[src/rtl/my_p0_pkg.sv]
// Shared MY-P0 definitions: interrupt FSM state encoding, default vector base, device limit.
package my_p0_pkg;

  typedef enum logic [1:0] {
    IDLE = 2'd0,
    REQ  = 2'd1,
    ACK  = 2'd2,
    HOLD = 2'd3
  } int_state_t;

  localparam logic [31:0] INT_VEC_BASE = 32'h0000_0010;
  localparam int          MAX_DEV      = 16;

endpackage

[src/rtl/int_prio_enc.sv]
// Combinational priority encoder: starting at i_start and wrapping, the first set
// request bit wins. With i_start tied to zero this is plain lowest-index-wins.
module int_prio_enc #(
  parameter int NUM_DEV = 4,
  parameter int IDX_W   = 2
) (
  input  logic [NUM_DEV-1:0] i_req,
  input  logic [IDX_W-1:0]   i_start,
  output logic [IDX_W-1:0]   o_win_idx,
  output logic               o_any
);

  int w_idx;

  // Scan from the farthest offset down so the nearest-to-start request is written last.
  always_comb begin
    o_win_idx = '0;
    o_any     = 1'b0;
    w_idx     = 0;
    for (int k = NUM_DEV - 1; k >= 0; k--) begin
      w_idx = int'(i_start) + k;
      if (w_idx >= NUM_DEV) w_idx = w_idx - NUM_DEV;
      if (i_req[w_idx]) begin
        o_win_idx = IDX_W'(w_idx);
        o_any     = 1'b1;
      end
    end
  end

endmodule

[src/rtl/int_controller.sv]
// Prioritising interrupt controller: latches IRQ edges, raises on_int, returns the granted vector.
// Optional INT_CTRL_RR_EN selects rotating priority instead of fixed lowest-index-wins.
module int_controller
  import my_p0_pkg::*;
#(
  parameter int          NUM_DEV  = 4,
  parameter logic [31:0] VEC_BASE = INT_VEC_BASE,
  parameter int          IDX_W    = (NUM_DEV > 1) ? $clog2(NUM_DEV) : 1
) (
  input  logic               clk,
  input  logic               rst,
  input  logic [NUM_DEV-1:0] dev_irq,
  input  logic               ie,
  input  logic               int_ack,
  input  logic               mask_we,
  input  logic [NUM_DEV-1:0] mask_din,
  output logic               on_int,
  output logic               vec_valid,
  output logic [31:0]        vec_out,
  output logic [NUM_DEV-1:0] dev_ack,
  output logic [NUM_DEV-1:0] pend_out
);

  int_state_t         r_state;
  logic [NUM_DEV-1:0] r_irq_q;
  logic [NUM_DEV-1:0] r_pending;
  logic [NUM_DEV-1:0] r_mask;
  logic               r_on_int;
  logic               r_vec_valid;
  logic [31:0]        r_vec_out;
  logic [NUM_DEV-1:0] r_dev_ack;

  logic [NUM_DEV-1:0] w_rise;
  logic [NUM_DEV-1:0] w_cand;
  logic               w_req;
  logic [IDX_W-1:0]   w_start;
  logic [IDX_W-1:0]   w_win;
  logic               w_any;
  logic               w_grant;
  logic [NUM_DEV-1:0] w_onehot;
  logic [NUM_DEV-1:0] w_clr;

`ifdef INT_CTRL_RR_EN
  logic [IDX_W-1:0]   r_rr_ptr;
  logic [IDX_W-1:0]   w_rr_next;

  assign w_start   = r_rr_ptr;
  assign w_rr_next = (int'(w_win) + 1 >= NUM_DEV) ? '0 : w_win + IDX_W'(1);
`else
  assign w_start   = '0;
`endif

  assign w_rise  = dev_irq & ~r_irq_q;
  assign w_cand  = r_pending & r_mask;
  assign w_req   = ie & (|w_cand);
  assign w_grant = (r_state == REQ) && int_ack && w_any;
  assign w_clr   = w_grant ? w_onehot : '0;

  always_comb begin
    w_onehot = '0;
    for (int i = 0; i < NUM_DEV; i++) begin
      w_onehot[i] = (w_win == IDX_W'(i));
    end
  end

  int_prio_enc #(
    .NUM_DEV (NUM_DEV),
    .IDX_W   (IDX_W)
  ) u_prio_enc (
    .i_req     (w_cand),
    .i_start   (w_start),
    .o_win_idx (w_win),
    .o_any     (w_any)
  );

  // The winner is captured into vec_out/dev_ack on the int_ack edge, so later arrivals cannot alter it.
  always_ff @(posedge clk) begin
    if (rst) begin
      r_state     <= IDLE;
      r_irq_q     <= '0;
      r_pending   <= '0;
      r_mask      <= '1;
      r_on_int    <= 1'b0;
      r_vec_valid <= 1'b0;
      r_vec_out   <= '0;
      r_dev_ack   <= '0;
`ifdef INT_CTRL_RR_EN
      r_rr_ptr    <= '0;
`endif
    end else begin
      r_irq_q     <= dev_irq;
      r_pending   <= (r_pending & ~w_clr) | w_rise;
      r_vec_valid <= 1'b0;
      r_dev_ack   <= '0;
      if (mask_we) r_mask <= mask_din;

      case (r_state)
        IDLE: begin
          if (w_req) begin
            r_state  <= REQ;
            r_on_int <= 1'b1;
          end
        end
        REQ: begin
          if (w_grant) begin
            r_state     <= ACK;
            r_on_int    <= 1'b0;
            r_vec_valid <= 1'b1;
            r_vec_out   <= VEC_BASE + 32'(w_win);
            r_dev_ack   <= w_onehot;
`ifdef INT_CTRL_RR_EN
            r_rr_ptr    <= w_rr_next;
`endif
          end else if (!w_req) begin
            r_state  <= IDLE;
            r_on_int <= 1'b0;
          end
        end
        ACK: begin
          r_state <= HOLD;
        end
        HOLD: begin
          if (!int_ack) r_state <= IDLE;
        end
        default: begin
          r_state  <= IDLE;
          r_on_int <= 1'b0;
        end
      endcase
    end
  end

  assign on_int    = r_on_int;
  assign vec_valid = r_vec_valid;
  assign vec_out   = r_vec_out;
  assign dev_ack   = r_dev_ack;
  assign pend_out  = r_pending;

endmodule

[config.mk]
export PLATFORM = asap7
export DESIGN_NAME = int_controller
export DESIGN_NICKNAME = d
export VERILOG_FILES = /design/src/rtl/my_p0_pkg.sv /design/src/rtl/int_prio_enc.sv /design/src/rtl/int_controller.sv
export SDC_FILE = /design/constraint.sdc
export NUM_CORES = 1
export LEC_CHECK = 0
export BUFFER_PORTS_ARGS = -buffer_cell BUFx2_ASAP7_75t_R
export CORE_ASPECT_RATIO = 0.7
export CORE_MARGIN = 1
export CORE_UTILIZATION = 47
export CORNER = TC
export DETAILED_ROUTE_END_ITERATION = 12
export PLACE_DENSITY = 0.89
export SYNTH_ARGS = -nofsm -noshare
export SYNTH_HDL_FRONTEND = slang
export SYNTH_HIERARCHICAL = 1
export SYNTH_MINIMUM_KEEP_SIZE = 0
export SYNTH_SLANG_ARGS = --single-unit
[constraint.sdc]
# times in ps, capacitances in fF
create_clock -name clk -period 339 [get_ports clk]
set_input_delay 67.8 -clock clk [delete_from_list [all_inputs] [get_ports clk]]
set_output_delay 67.8 -clock clk [all_outputs]
set_load 1 [all_outputs]
==> results.sh, run 1 <==
export IMPL_power_leakage_nw=14.96
export IMPL_finalCriticalPeriod_ps=285.2
export IMPL_startpoint_type="register"
export IMPL_synth_cell_type_count=28
export IMPL_fin_worst_skew_ps=6.339
export IMPL_regArea_sq_um=6.707
export IMPL_wl_per_cell_microns=1.285
export IMPL_grt_max_degree=16
export IMPL_endpoint_kind="register"
export IMPL_synth_sequential_area_ratio_pct=39.52
export IMPL_route_layer_m2_wl_microns=108
export IMPL_m3_length_microns=112
export IMPL_clk_latency_ps=51
export IMPL_via_count=1178
export IMPL_syn_inst=143
export IMPL_drt_total_wl_microns=275
export IMPL_portBuffers=25
export IMPL_ys_warn_count=33
export IMPL_max_freq_mhz=3507
export IMPL_clk_pin_slew_worst_paths_ps=44
export IMPL_viasPerCell=5.505
export IMPL_synth_seq_cells=23
export IMPL_outcome="finished clean"
export IMPL_critPathArrivalTime_ps=322
export IMPL_multi_input_area_sq_um=6.969
export IMPL_hold_buffers=0
export IMPL_numCtsBuffers=3
export IMPL_dieArea_sq_um=64.52
export IMPL_finalCritPeriodShare_pct=84.12
export IMPL_postCtsSetupBuffers=0
export IMPL_start_util_pct=48.99
export IMPL_hold_class="input port to register"
export IMPL_rsz0062_at_grt="false"
export IMPL_peakVddDrop_mv=2.547
export IMPL_wl_m4_microns=29
export IMPL_setup_viol=0
export IMPL_drv_slew=0
export IMPL_grt_total_usage_pct=5.382
export IMPL_worst_hold_slack_ps=29.75
export IMPL_die_y_microns=7.027
export IMPL_p_per_area_mw_per_mm2=9834
export IMPL_cp_required_ps=376
export IMPL_firstDrtPassIters=2
export IMPL_cts_htree_levels=1
export IMPL_clkSinkCount=23
export IMPL_stdcell_area_sq_um=19.84
export IMPL_crit_fanout=6
export IMPL_dp_hpwl_microns=231.6
export IMPL_nFillCells=197
export IMPL_antenna_cells=0
export IMPL_drt_iter0_drc=7
export IMPL_final_hold_violation_count=0
export IMPL_drc=0
export IMPL_maxSlewHeadroom_pct=72.64
export IMPL_tns_ps=0
export IMPL_grt_pass1_wl_microns=457
export IMPL_crit_type="register to register"
export IMPL_placed_area_sq_um=19.19
export IMPL_ant_nets=0
export IMPL_design_power_total_mw=0.1951
export IMPL_grt_pass1_vias=1136
export IMPL_gp_congestion=0.4831
export IMPL_cts_root_buf="BUFx2"
export IMPL_dieWidth_microns=9.182
export IMPL_overflow=0
export IMPL_syn_area_per_cell_sq_um=0.1187
export IMPL_fin_nets=192
export IMPL_core_area_sq_um=34.64
export IMPL_max_cap_violations=0
export IMPL_cts_tree="built"
export IMPL_num_rows=18
export IMPL_io_pins=55
export IMPL_layout_drive_gt1_share_pct=30.90
export IMPL_cts_path_max_buffers=2
export IMPL_worst_slew_pin_transition_ps=87.55
export IMPL_syn_cell_area_sq_um=16.97
export IMPL_cts_resized=0
export IMPL_syn_to_final_growth_pct=16.93
layer usage:
layer,track usage [%],share of wire [%],vias to the layer above
M7,0,0,-
M5,2.721,8.7,0
M1,-,-,489
M2,11.23,39,562
M6,0,0,0
M4,3.551,11,35
M3,9.209,41,92
cell type report:
class / instances / area share (%)
Clock buffer: 4 / 3.306
Tap cell: 36 / 5.290
Sequential cell: 23 / 33.80
Multi-Input combinational cell: 66 / 35.12
Inverter: 22 / 4.923
Tie cell: 38 / 8.376
Timing Repair Buffer: 25 / 9.184
kinds of logic (layout without fill, tap and decap cells):
family,Yosys count,after routing,synth area share [%]
other,1,38,0.2577
buffers and inverters,53,51,19.16
flip-flops,23,23,39.52
AND/OR/NAND/NOR,37,37,20.96
AO/OA/AOI/OAI,29,29,20.10
flip-flops by register name (all words and copies together) (netlist names):
name	flops
r_state	2
r_irq_q	4
dev_ack	4
on_int	1
vec_out	3
vec_valid	1
pend_out	4
r_mask	4
layout by cell type, fill, tap and decap left out, drive strengths merged, types with 4 or more instances in the layout:
master	n
DFFHQN	23
TIELO	38
NOR2	4
AO21	7
BUF	29
OR2	4
INV	22
AO32	4
NAND2	7
OA211	6
OR5	4
OA21	5
AND2	4
AND3	5
worst max-delay path, cell delays in order, from the launching register on:
cell and delay [ps]:
DFFHQNx1 73, NOR2x1 28, INVx2 14, OR3x1 29
OA211x2 43, INVx1 17, AND5x1 42, AND3x1 26
worst paths after layout:
| check | start | end | slack, ps | depth (start not counted) |
|---|---|---|---|---|
| setup / recovery | r_mask[2] | dev_ack[2] | 54 | 7 |
| hold / removal | dev_irq[3] | r_irq_q[3] | 30 | 2 |
| setup reg to reg | r_mask[2] | dev_ack[2] | 54 | 7 |
| hold reg to reg | r_irq_q[3] | pend_out[3] | 52 | 1 |
power by group:
group | leakage (nW) | internal [mW] | switching [mW]
Combinational | 8.89 | 0.0181 | 0.0217
Sequential | 5.14 | 0.0860 | 0.00535
Clock | 0.921 | 0.0383 | 0.0256
cells in the mapped netlist (all sizes together):
cell type / count / share of area, %
BUF: 31 / 13
DFFHQN: 23 / 40
INV: 22 / 5.8
AO21: 7 / 3.6
NAND2: 7 / 4.0
OA211: 6 / 4.1
AND3: 5 / 2.6
OA21: 5 / 3.0
AND2: 4 / 2.1
AO32: 4 / 2.7
NOR2: 4 / 2.1
OR2: 4 / 2.1
OR5: 4 / 2.7
AND4: 3 / 1.9
OR4: 3 / 1.9
AOI21: 2 / 1.4
OAI22: 2 / 1.7
OR3: 2 / 1.0
AND5: 1 / 0.69
OA221: 1 / 1.4
OA22: 1 / 0.86
OA31: 1 / 1.3
TIELO: 1 / 0.26
per-stage QoR:
stage / util, % / worst slack [ps] / std cells
floorplan: - / 71.09 / 180
global placement: 55.39 / 66.50 / 210
detailed placement: 55.39 / 60.09 / 210
CTS: 57.28 / 55.00 / 214
global route: 57.28 / 44.42 / 214
finish: 57.28 / 53.83 / 214
No activity file was read; power rests on OpenSTA's default activity.
==> inputs of run 2 (changes only) <==
--- a/config.mk
+++ b/config.mk
@@ -5,6 +5,7 @@
 export SDC_FILE = /design/constraint.sdc
 export NUM_CORES = 1
 export LEC_CHECK = 0
+export ABC_AREA = 1
 export BUFFER_PORTS_ARGS = -buffer_cell BUFx2_ASAP7_75t_R
 export CORE_ASPECT_RATIO = 0.7
 export CORE_MARGIN = 1
==> constraint.sdc (replaced) <==
# times in ps, capacitances in fF
create_clock -name clk -period 240 [get_ports clk]
set_input_delay 48 -clock clk [delete_from_list [all_inputs] [get_ports clk]]
set_output_delay 48 -clock clk [all_outputs]
set_load 1 [all_outputs]
==> run 2 against run 1 <==
The flow now finishes with violations (setup timing). Die area grew 20%. Highest routed layer unchanged. Via count grew 28%. Critical path depth grew 2. Clock skew grew 0.24 ps. Combinational power grew to 2.9 times the previous value. Global-route usage grew 0.88 points.
==> results.sh, run 2 <==
export IMPL_swShare_pct=33.93
export IMPL_synth_top_area_share_pct=31.10
export IMPL_syn_cell_area_sq_um=21.56
export IMPL_viasPerCell=5.320
export IMPL_gp_congestion=0.5126
export IMPL_fin_nets=258
export IMPL_max_freq_mhz=3419
export IMPL_crit_path_top_delay_cell="DFFHQNx1"
export IMPL_rr_endpoint="pend_out[1]"
export IMPL_io_pins=55
export IMPL_route_layer_m2_wl_microns=142
export IMPL_ant_nets=0
export IMPL_rrSetupSlack_ps=-52
export IMPL_drt_iter0_drc=16
export IMPL_synth_top_cell_by_area="DFFHQNx1"
export IMPL_cp_common_cell="NOR2x2"
export IMPL_ys_warn_count=33
export IMPL_worstPathCellList="NOR2x2, INVx2, NOR2x2, OR5x2, AND3x4, NAND2x2, NOR2x2, NOR2x1, AO21x2"
export IMPL_synth_sequential_area_ratio_pct=31.10
export IMPL_clkSinkCount=23
export IMPL_wl_per_cell_microns=1.349
export IMPL_p_sw_mw=0.1054
export IMPL_crit_path_max_incr_delay_ps=74
export IMPL_crit_fanout=5
export IMPL_hold_class="input port to register"
export IMPL_startpoint_type="register"
export IMPL_clk_pin_slew_worst_paths_ps=42
export IMPL_rsz0062_at_grt="true"
export IMPL_setup_viol=14
export IMPL_crit_type="register to register"
export IMPL_cp_required_ps=277
export IMPL_syn_inst=186
export IMPL_core_area_sq_um=43.45
export IMPL_grt_total_usage_pct=6.264
export IMPL_worst_slew_pin_transition_ps=50.68
export IMPL_endpoint_kind="register"
export IMPL_grt_pass1_vias=1439
export IMPL_tns_ps=-509.4
export IMPL_cts_path_max_buffers=2
export IMPL_seqPwrFrac_pct=41.5
export IMPL_max_cap_violations=0
export IMPL_ys_top_cells_by_count="BUFx2, INVx1, DFFHQNx1, OAI21x1, NAND2x1"
export IMPL_finalCritPeriodShare_pct=121.9
export IMPL_final_common_cell="TIELOx1"
export IMPL_firstDrtPassIters=2
export IMPL_dp_hpwl_microns=331.9
export IMPL_layout_common_cells="TIELOx1, BUFx2, BUFx3, DFFHQNx1, INVx1"
export IMPL_antenna_cells=0
export IMPL_dieWidth_microns=10.10
export IMPL_synth_async_sr_flop_share_pct=0
export IMPL_pre_cts_ws_ps=-50.85
export IMPL_power_leakage_nw=23.71
export IMPL_synth_most_common_cell="BUFx2"
export IMPL_peakVddDrop_mv=4.060
export IMPL_start_util_pct=49.63
export IMPL_dieArea_sq_um=77.40
export IMPL_cpLargestDelayFamily="simple AND/OR/NAND/NOR gates"
export IMPL_final_hold_violation_count=0
export IMPL_crit_path_start="pend_out[0]"
export IMPL_grt_max_degree=14
export IMPL_worstRegToRegCells=9
export IMPL_outcome="complete, but fails checks"
export IMPL_portBuffers=25
export IMPL_drv_slew=0
export IMPL_synth_cell_type_count=28
export IMPL_synthTopCellsByArea="DFFHQNx1, BUFx2, OAI21x1"
export IMPL_maxSlewHeadroom_pct=84.16
export IMPL_intPower_mw=0.2052
export IMPL_fin_worst_skew_ps=6.580
export IMPL_die_y_microns=7.667
export IMPL_violations="setup timing"
export IMPL_finalCriticalPeriod_ps=292.5
export IMPL_fin_ws_ps=-52.47
export IMPL_wl_m4_microns=41
export IMPL_overflow=0
export IMPL_clk_latency_ps=51
export IMPL_cts_htree_levels=1
export IMPL_syn_to_final_growth_pct=24.34
export IMPL_cts_tree="built"
export IMPL_m3_length_microns=173
export IMPL_syn_area_per_cell_sq_um=0.1159
export IMPL_worstSetupEndpoint="pend_out[1]"
export IMPL_p_per_area_mw_per_mm2=11580
export IMPL_critPathArrivalTime_ps=330
export IMPL_via_count=1511
export IMPL_layout_drive_gt1_share_pct=45.49
export IMPL_drt_total_wl_microns=383
export IMPL_grt_pass1_wl_microns=620
export IMPL_p_clk_share_pct=21.0
export IMPL_r2r_start="pend_out[0]"
export IMPL_numCtsBuffers=3
export IMPL_path_depth=9
export IMPL_cp_num_buf_inv=1
export IMPL_synth_seq_cells=23
export IMPL_pwr_share_comb_pct=37.5
export IMPL_cts_root_buf="BUFx2"
export IMPL_drc=0
export IMPL_synthFlopType="DFFHQNx1"
export IMPL_num_rows=20
==> run 2: kinds of logic (layout without fill, tap and decap cells) <==
logic type | after synthesis | after routing | share of synthesized area (%)
buf+inv | 64 | 89 | 19.13
other cells | 1 | 34 | 0.2028
compound gates | 37 | 37 | 19.54
flops | 23 | 23 | 31.10
xor+xnor | 1 | 1 | 0.8114
simple gates | 60 | 60 | 29.21
==> run 2: worst min-delay path by stage <==
stage,start,to,slack (ps),depth (start not counted)
2_1_floorplan,int_ack,vec_valid,51,1
3_3_place_gp,on_int,on_int,63,3
3_5_place_dp,on_int,on_int,64,3
4_1_cts,mask_din[0],r_mask[0],13,3
5_1_grt,dev_irq[3],r_irq_q[3],11,2
6_report,mask_din[0],r_mask[0],14,3
==> run 2: power groups by stage <==
| stage | sequential, mW | clock (mW) | combinational, mW |
|---|---|---|---|
| after floorplan | 0.136 | 0 | 0.0854 |
| after global placement | 0.134 | 0 | 0.105 |
| after detailed placement | 0.134 | 0 | 0.107 |
| after CTS | 0.129 | 0.0661 | 0.110 |
| after global routing | 0.129 | 0.0687 | 0.122 |
| final | 0.129 | 0.0652 | 0.116 |
==> run 2: cell type report <==
class | instances | area, sq um
Clock buffer | 4 | 0.4228
Fill cell | 216 | 16.64
Inverter | 31 | 1.575
Multi-Input combinational cell | 98 | 11.04
Sequential cell | 23 | 6.707
Tap cell | 40 | 1.166
Tie cell | 34 | 1.487
Timing Repair Buffer | 54 | 4.418
==> run 2: through the flow <==
stage | hold slack, ps | instance area [sq um] | cells | util (%) | total power [mW]
finish | 13.93 | 26.81 | 284 | 61.71 | 0.3106
global route | 10.88 | 26.81 | 284 | 61.71 | 0.3201
CTS | 13.24 | 26.17 | 279 | 60.23 | 0.3051
detailed placement | 64.19 | 25.44 | 273 | 58.56 | 0.2406
global placement | 62.78 | 25.44 | 273 | 58.56 | 0.2394
floorplan | 50.57 | 23.14 | 219 | - | 0.2211
==> run 2: metal layers <==
layer,track usage (%),vias to the layer above,part of all wire (%)
M1,-,625,-
M2,14.35,748,37
M3,11.55,101,45
M4,3.046,37,11
M5,1.852,0,6.8
M6,0,0,0
M7,0,-,0
==> run 2: tightest hold or removal path: stages <==
cell     delay [ps]
BUFx2            16
AOI21x1          11
OAI21x1           8
==> run 2: what timing repair did <==
item / 4_1_cts / 5_1_grt
resized for setup: 3 / 4
setup endpoints to repair: 14 / 14
hold buffers: 0 / 0
setup buffers: 2 / 5
pin swaps: 11 / 13
==> inputs of run 3 (changes only) <==
==> constraint.sdc (replaced) <==
# times in ps, capacitances in fF
create_clock -name clk -period 240 [get_ports clk]
set_input_delay 48 -clock clk [delete_from_list [all_inputs] [get_ports clk]]
set_output_delay 48 -clock clk [all_outputs]
set_load 2 [all_outputs]
==> run 3 against run 2 <==
The flow still finishes with violations (setup timing). Maximum frequency up 2.1%. Register-to-register slack better by 6 ps. Global-route usage about the same. Critical path type unchanged. Largest power group unchanged. Highest routed layer unchanged.
==> results.sh, run 3 (synthesis results as in run 2) <==
export IMPL_grt_total_usage_pct=6.266
export IMPL_grt_pass1_wl_microns=627
export IMPL_fin_nets=258
export IMPL_drc=0
export IMPL_hold_buffers=0
export IMPL_start_util_pct=49.63
export IMPL_via_count=1523
export IMPL_startpoint_type="register"
export IMPL_num_rows=20
export IMPL_dp_hpwl_microns=323.1
export IMPL_dieWidth_microns=10.10
export IMPL_rr_endpoint="pend_out[3]"
export IMPL_min_from="dev_irq[2]"
export IMPL_rsz0062_at_grt="true"
export IMPL_ant_nets=0
export IMPL_worst_slew_pin_transition_ps=50.60
export IMPL_gp_congestion=0.5103
export IMPL_max_cap_violations=0
export IMPL_fin_util_pct=61.88
export IMPL_layout_common_cells="TIELOx1, BUFx2, BUFx3, DFFHQNx1, INVx1"
export IMPL_cp_required_ps=278
export IMPL_peakVddDrop_mv=5.130
export IMPL_numCtsBuffers=3
export IMPL_drt_iter0_drc=8
export IMPL_worstRegToRegCells=8
export IMPL_fin_worst_skew_ps=4.976
export IMPL_grt_max_degree=14
export IMPL_overflow=0
export IMPL_die_y_microns=7.667
export IMPL_antenna_cells=0
export IMPL_wl_per_cell_microns=1.327
export IMPL_design_power_total_mw=0.3156
export IMPL_pre_cts_ws_ps=-48.29
export IMPL_grt_pass1_vias=1427
export IMPL_cts_htree_levels=1
export IMPL_dieArea_sq_um=77.40
export IMPL_outcome="complete, but fails checks"
export IMPL_hold_end="r_irq_q[2]"
export IMPL_final_common_cell="TIELOx1"
export IMPL_drv_slew=0
export IMPL_final_hold_violation_count=0
export IMPL_io_pins=55
export IMPL_crit_fanout=5
export IMPL_critPathArrivalTime_ps=325
export IMPL_clkSinkCount=23
export IMPL_firstDrtPassIters=2
export IMPL_cts_path_max_buffers=2
export IMPL_hold_class="input port to register"
export IMPL_finalCritPeriodShare_pct=119.4
export IMPL_layout_drive_gt1_share_pct=46.31
export IMPL_finalCriticalPeriod_ps=286.5
export IMPL_clk_pin_slew_worst_paths_ps=39
export IMPL_rrSetupSlack_ps=-46
export IMPL_setup_viol=14
export IMPL_cts_root_buf="BUFx2"
export IMPL_endpoint_kind="register"
export IMPL_syn_to_final_growth_pct=24.68
export IMPL_p_per_area_mw_per_mm2=11740
export IMPL_maxSlewHeadroom_pct=84.19
export IMPL_fin_ws_ps=-46.45
export IMPL_cts_tree="built"
export IMPL_clk_latency_ps=49
export IMPL_r2r_start="r_mask[1]"
export IMPL_portBuffers=25
export IMPL_hold_depth=2
export IMPL_drt_total_wl_microns=377
export IMPL_max_freq_mhz=3491
export IMPL_viasPerCell=5.363
export IMPL_violations="setup timing"
export IMPL_power_leakage_nw=23.75
export IMPL_crit_type="register to register"
export IMPL_core_area_sq_um=43.45
## run 3: cell types whose count changed in the layout (fill, tap and decap cells not counted)
cell,change
BUFx3,-2
INVx1,-2
AND2x2,+1
AND2x4,-1
BUFx4f,+1
BUFx6f,+1
INVx2,+1
INVx3,+1
## run 3: metrics by stage
stage	hold WS, ps	setup TNS, ps	std cells	cell area, sq um
2_1_floorplan	50.57	-547.9	219	23.14
3_3_place_gp	62.36	-448.1	273	25.44
3_5_place_dp	63.30	-485.0	273	25.44
4_1_cts	12.61	-446.0	283	26.74
5_1_grt	10.67	-566.0	284	26.89
6_report	13.55	-469.5	284	26.89
## run 3: worst max path at each step
stage,end,cells after the start,from
floorplan,pend_out[1],9,pend_out[1]
global route,pend_out[3],8,pend_out[1]
detailed placement,pend_out[3],8,r_mask[1]
finish,pend_out[3],8,r_mask[1]
global placement,pend_out[1],9,pend_out[0]
CTS,pend_out[3],8,pend_out[2]
## run 3: critical path, cell delays in order, from the launching register on
cell,delay [ps]
DFFHQNx1,68
NOR2x2,21
NAND2x2,15
NAND2x2,13
OR5x2,60
AND3x4,34
NAND2x2,18
OA21x2,25
AO21x2,20
## run 3: power breakdown
group          leakage, nW  internal [mW]  switching, mW
registers             5.15          0.122        0.00678
clock network        0.512         0.0304         0.0338
logic                 18.1         0.0540         0.0683
total                 23.7          0.207          0.109
## run 3: layout make-up
type	count	area [sq um]
Tie cell	34	1.487
Timing Repair Buffer	54	4.505
Multi-Input combinational cell	98	10.98
Tap cell	40	1.166
Fill cell	227	16.56
Clock buffer	4	0.4228
Sequential cell	23	6.707
Inverter	31	1.618
## run 3: timing repair
item | in CTS | in global routing
resized for setup | 7 | 3
pin swaps | 12 | 6
endpoints found under the setup margin | 14 | 14
setup buffers | 6 | 1
## run 3: layer usage
layer	routed length [microns]	part of all wire (%)	GRT usage, %
M2	151	40	15.62
M3	155	41	10.52
M4	43	11	2.886
M5	27	7.2	1.964
M6	0	0	0
M7	0	0	0
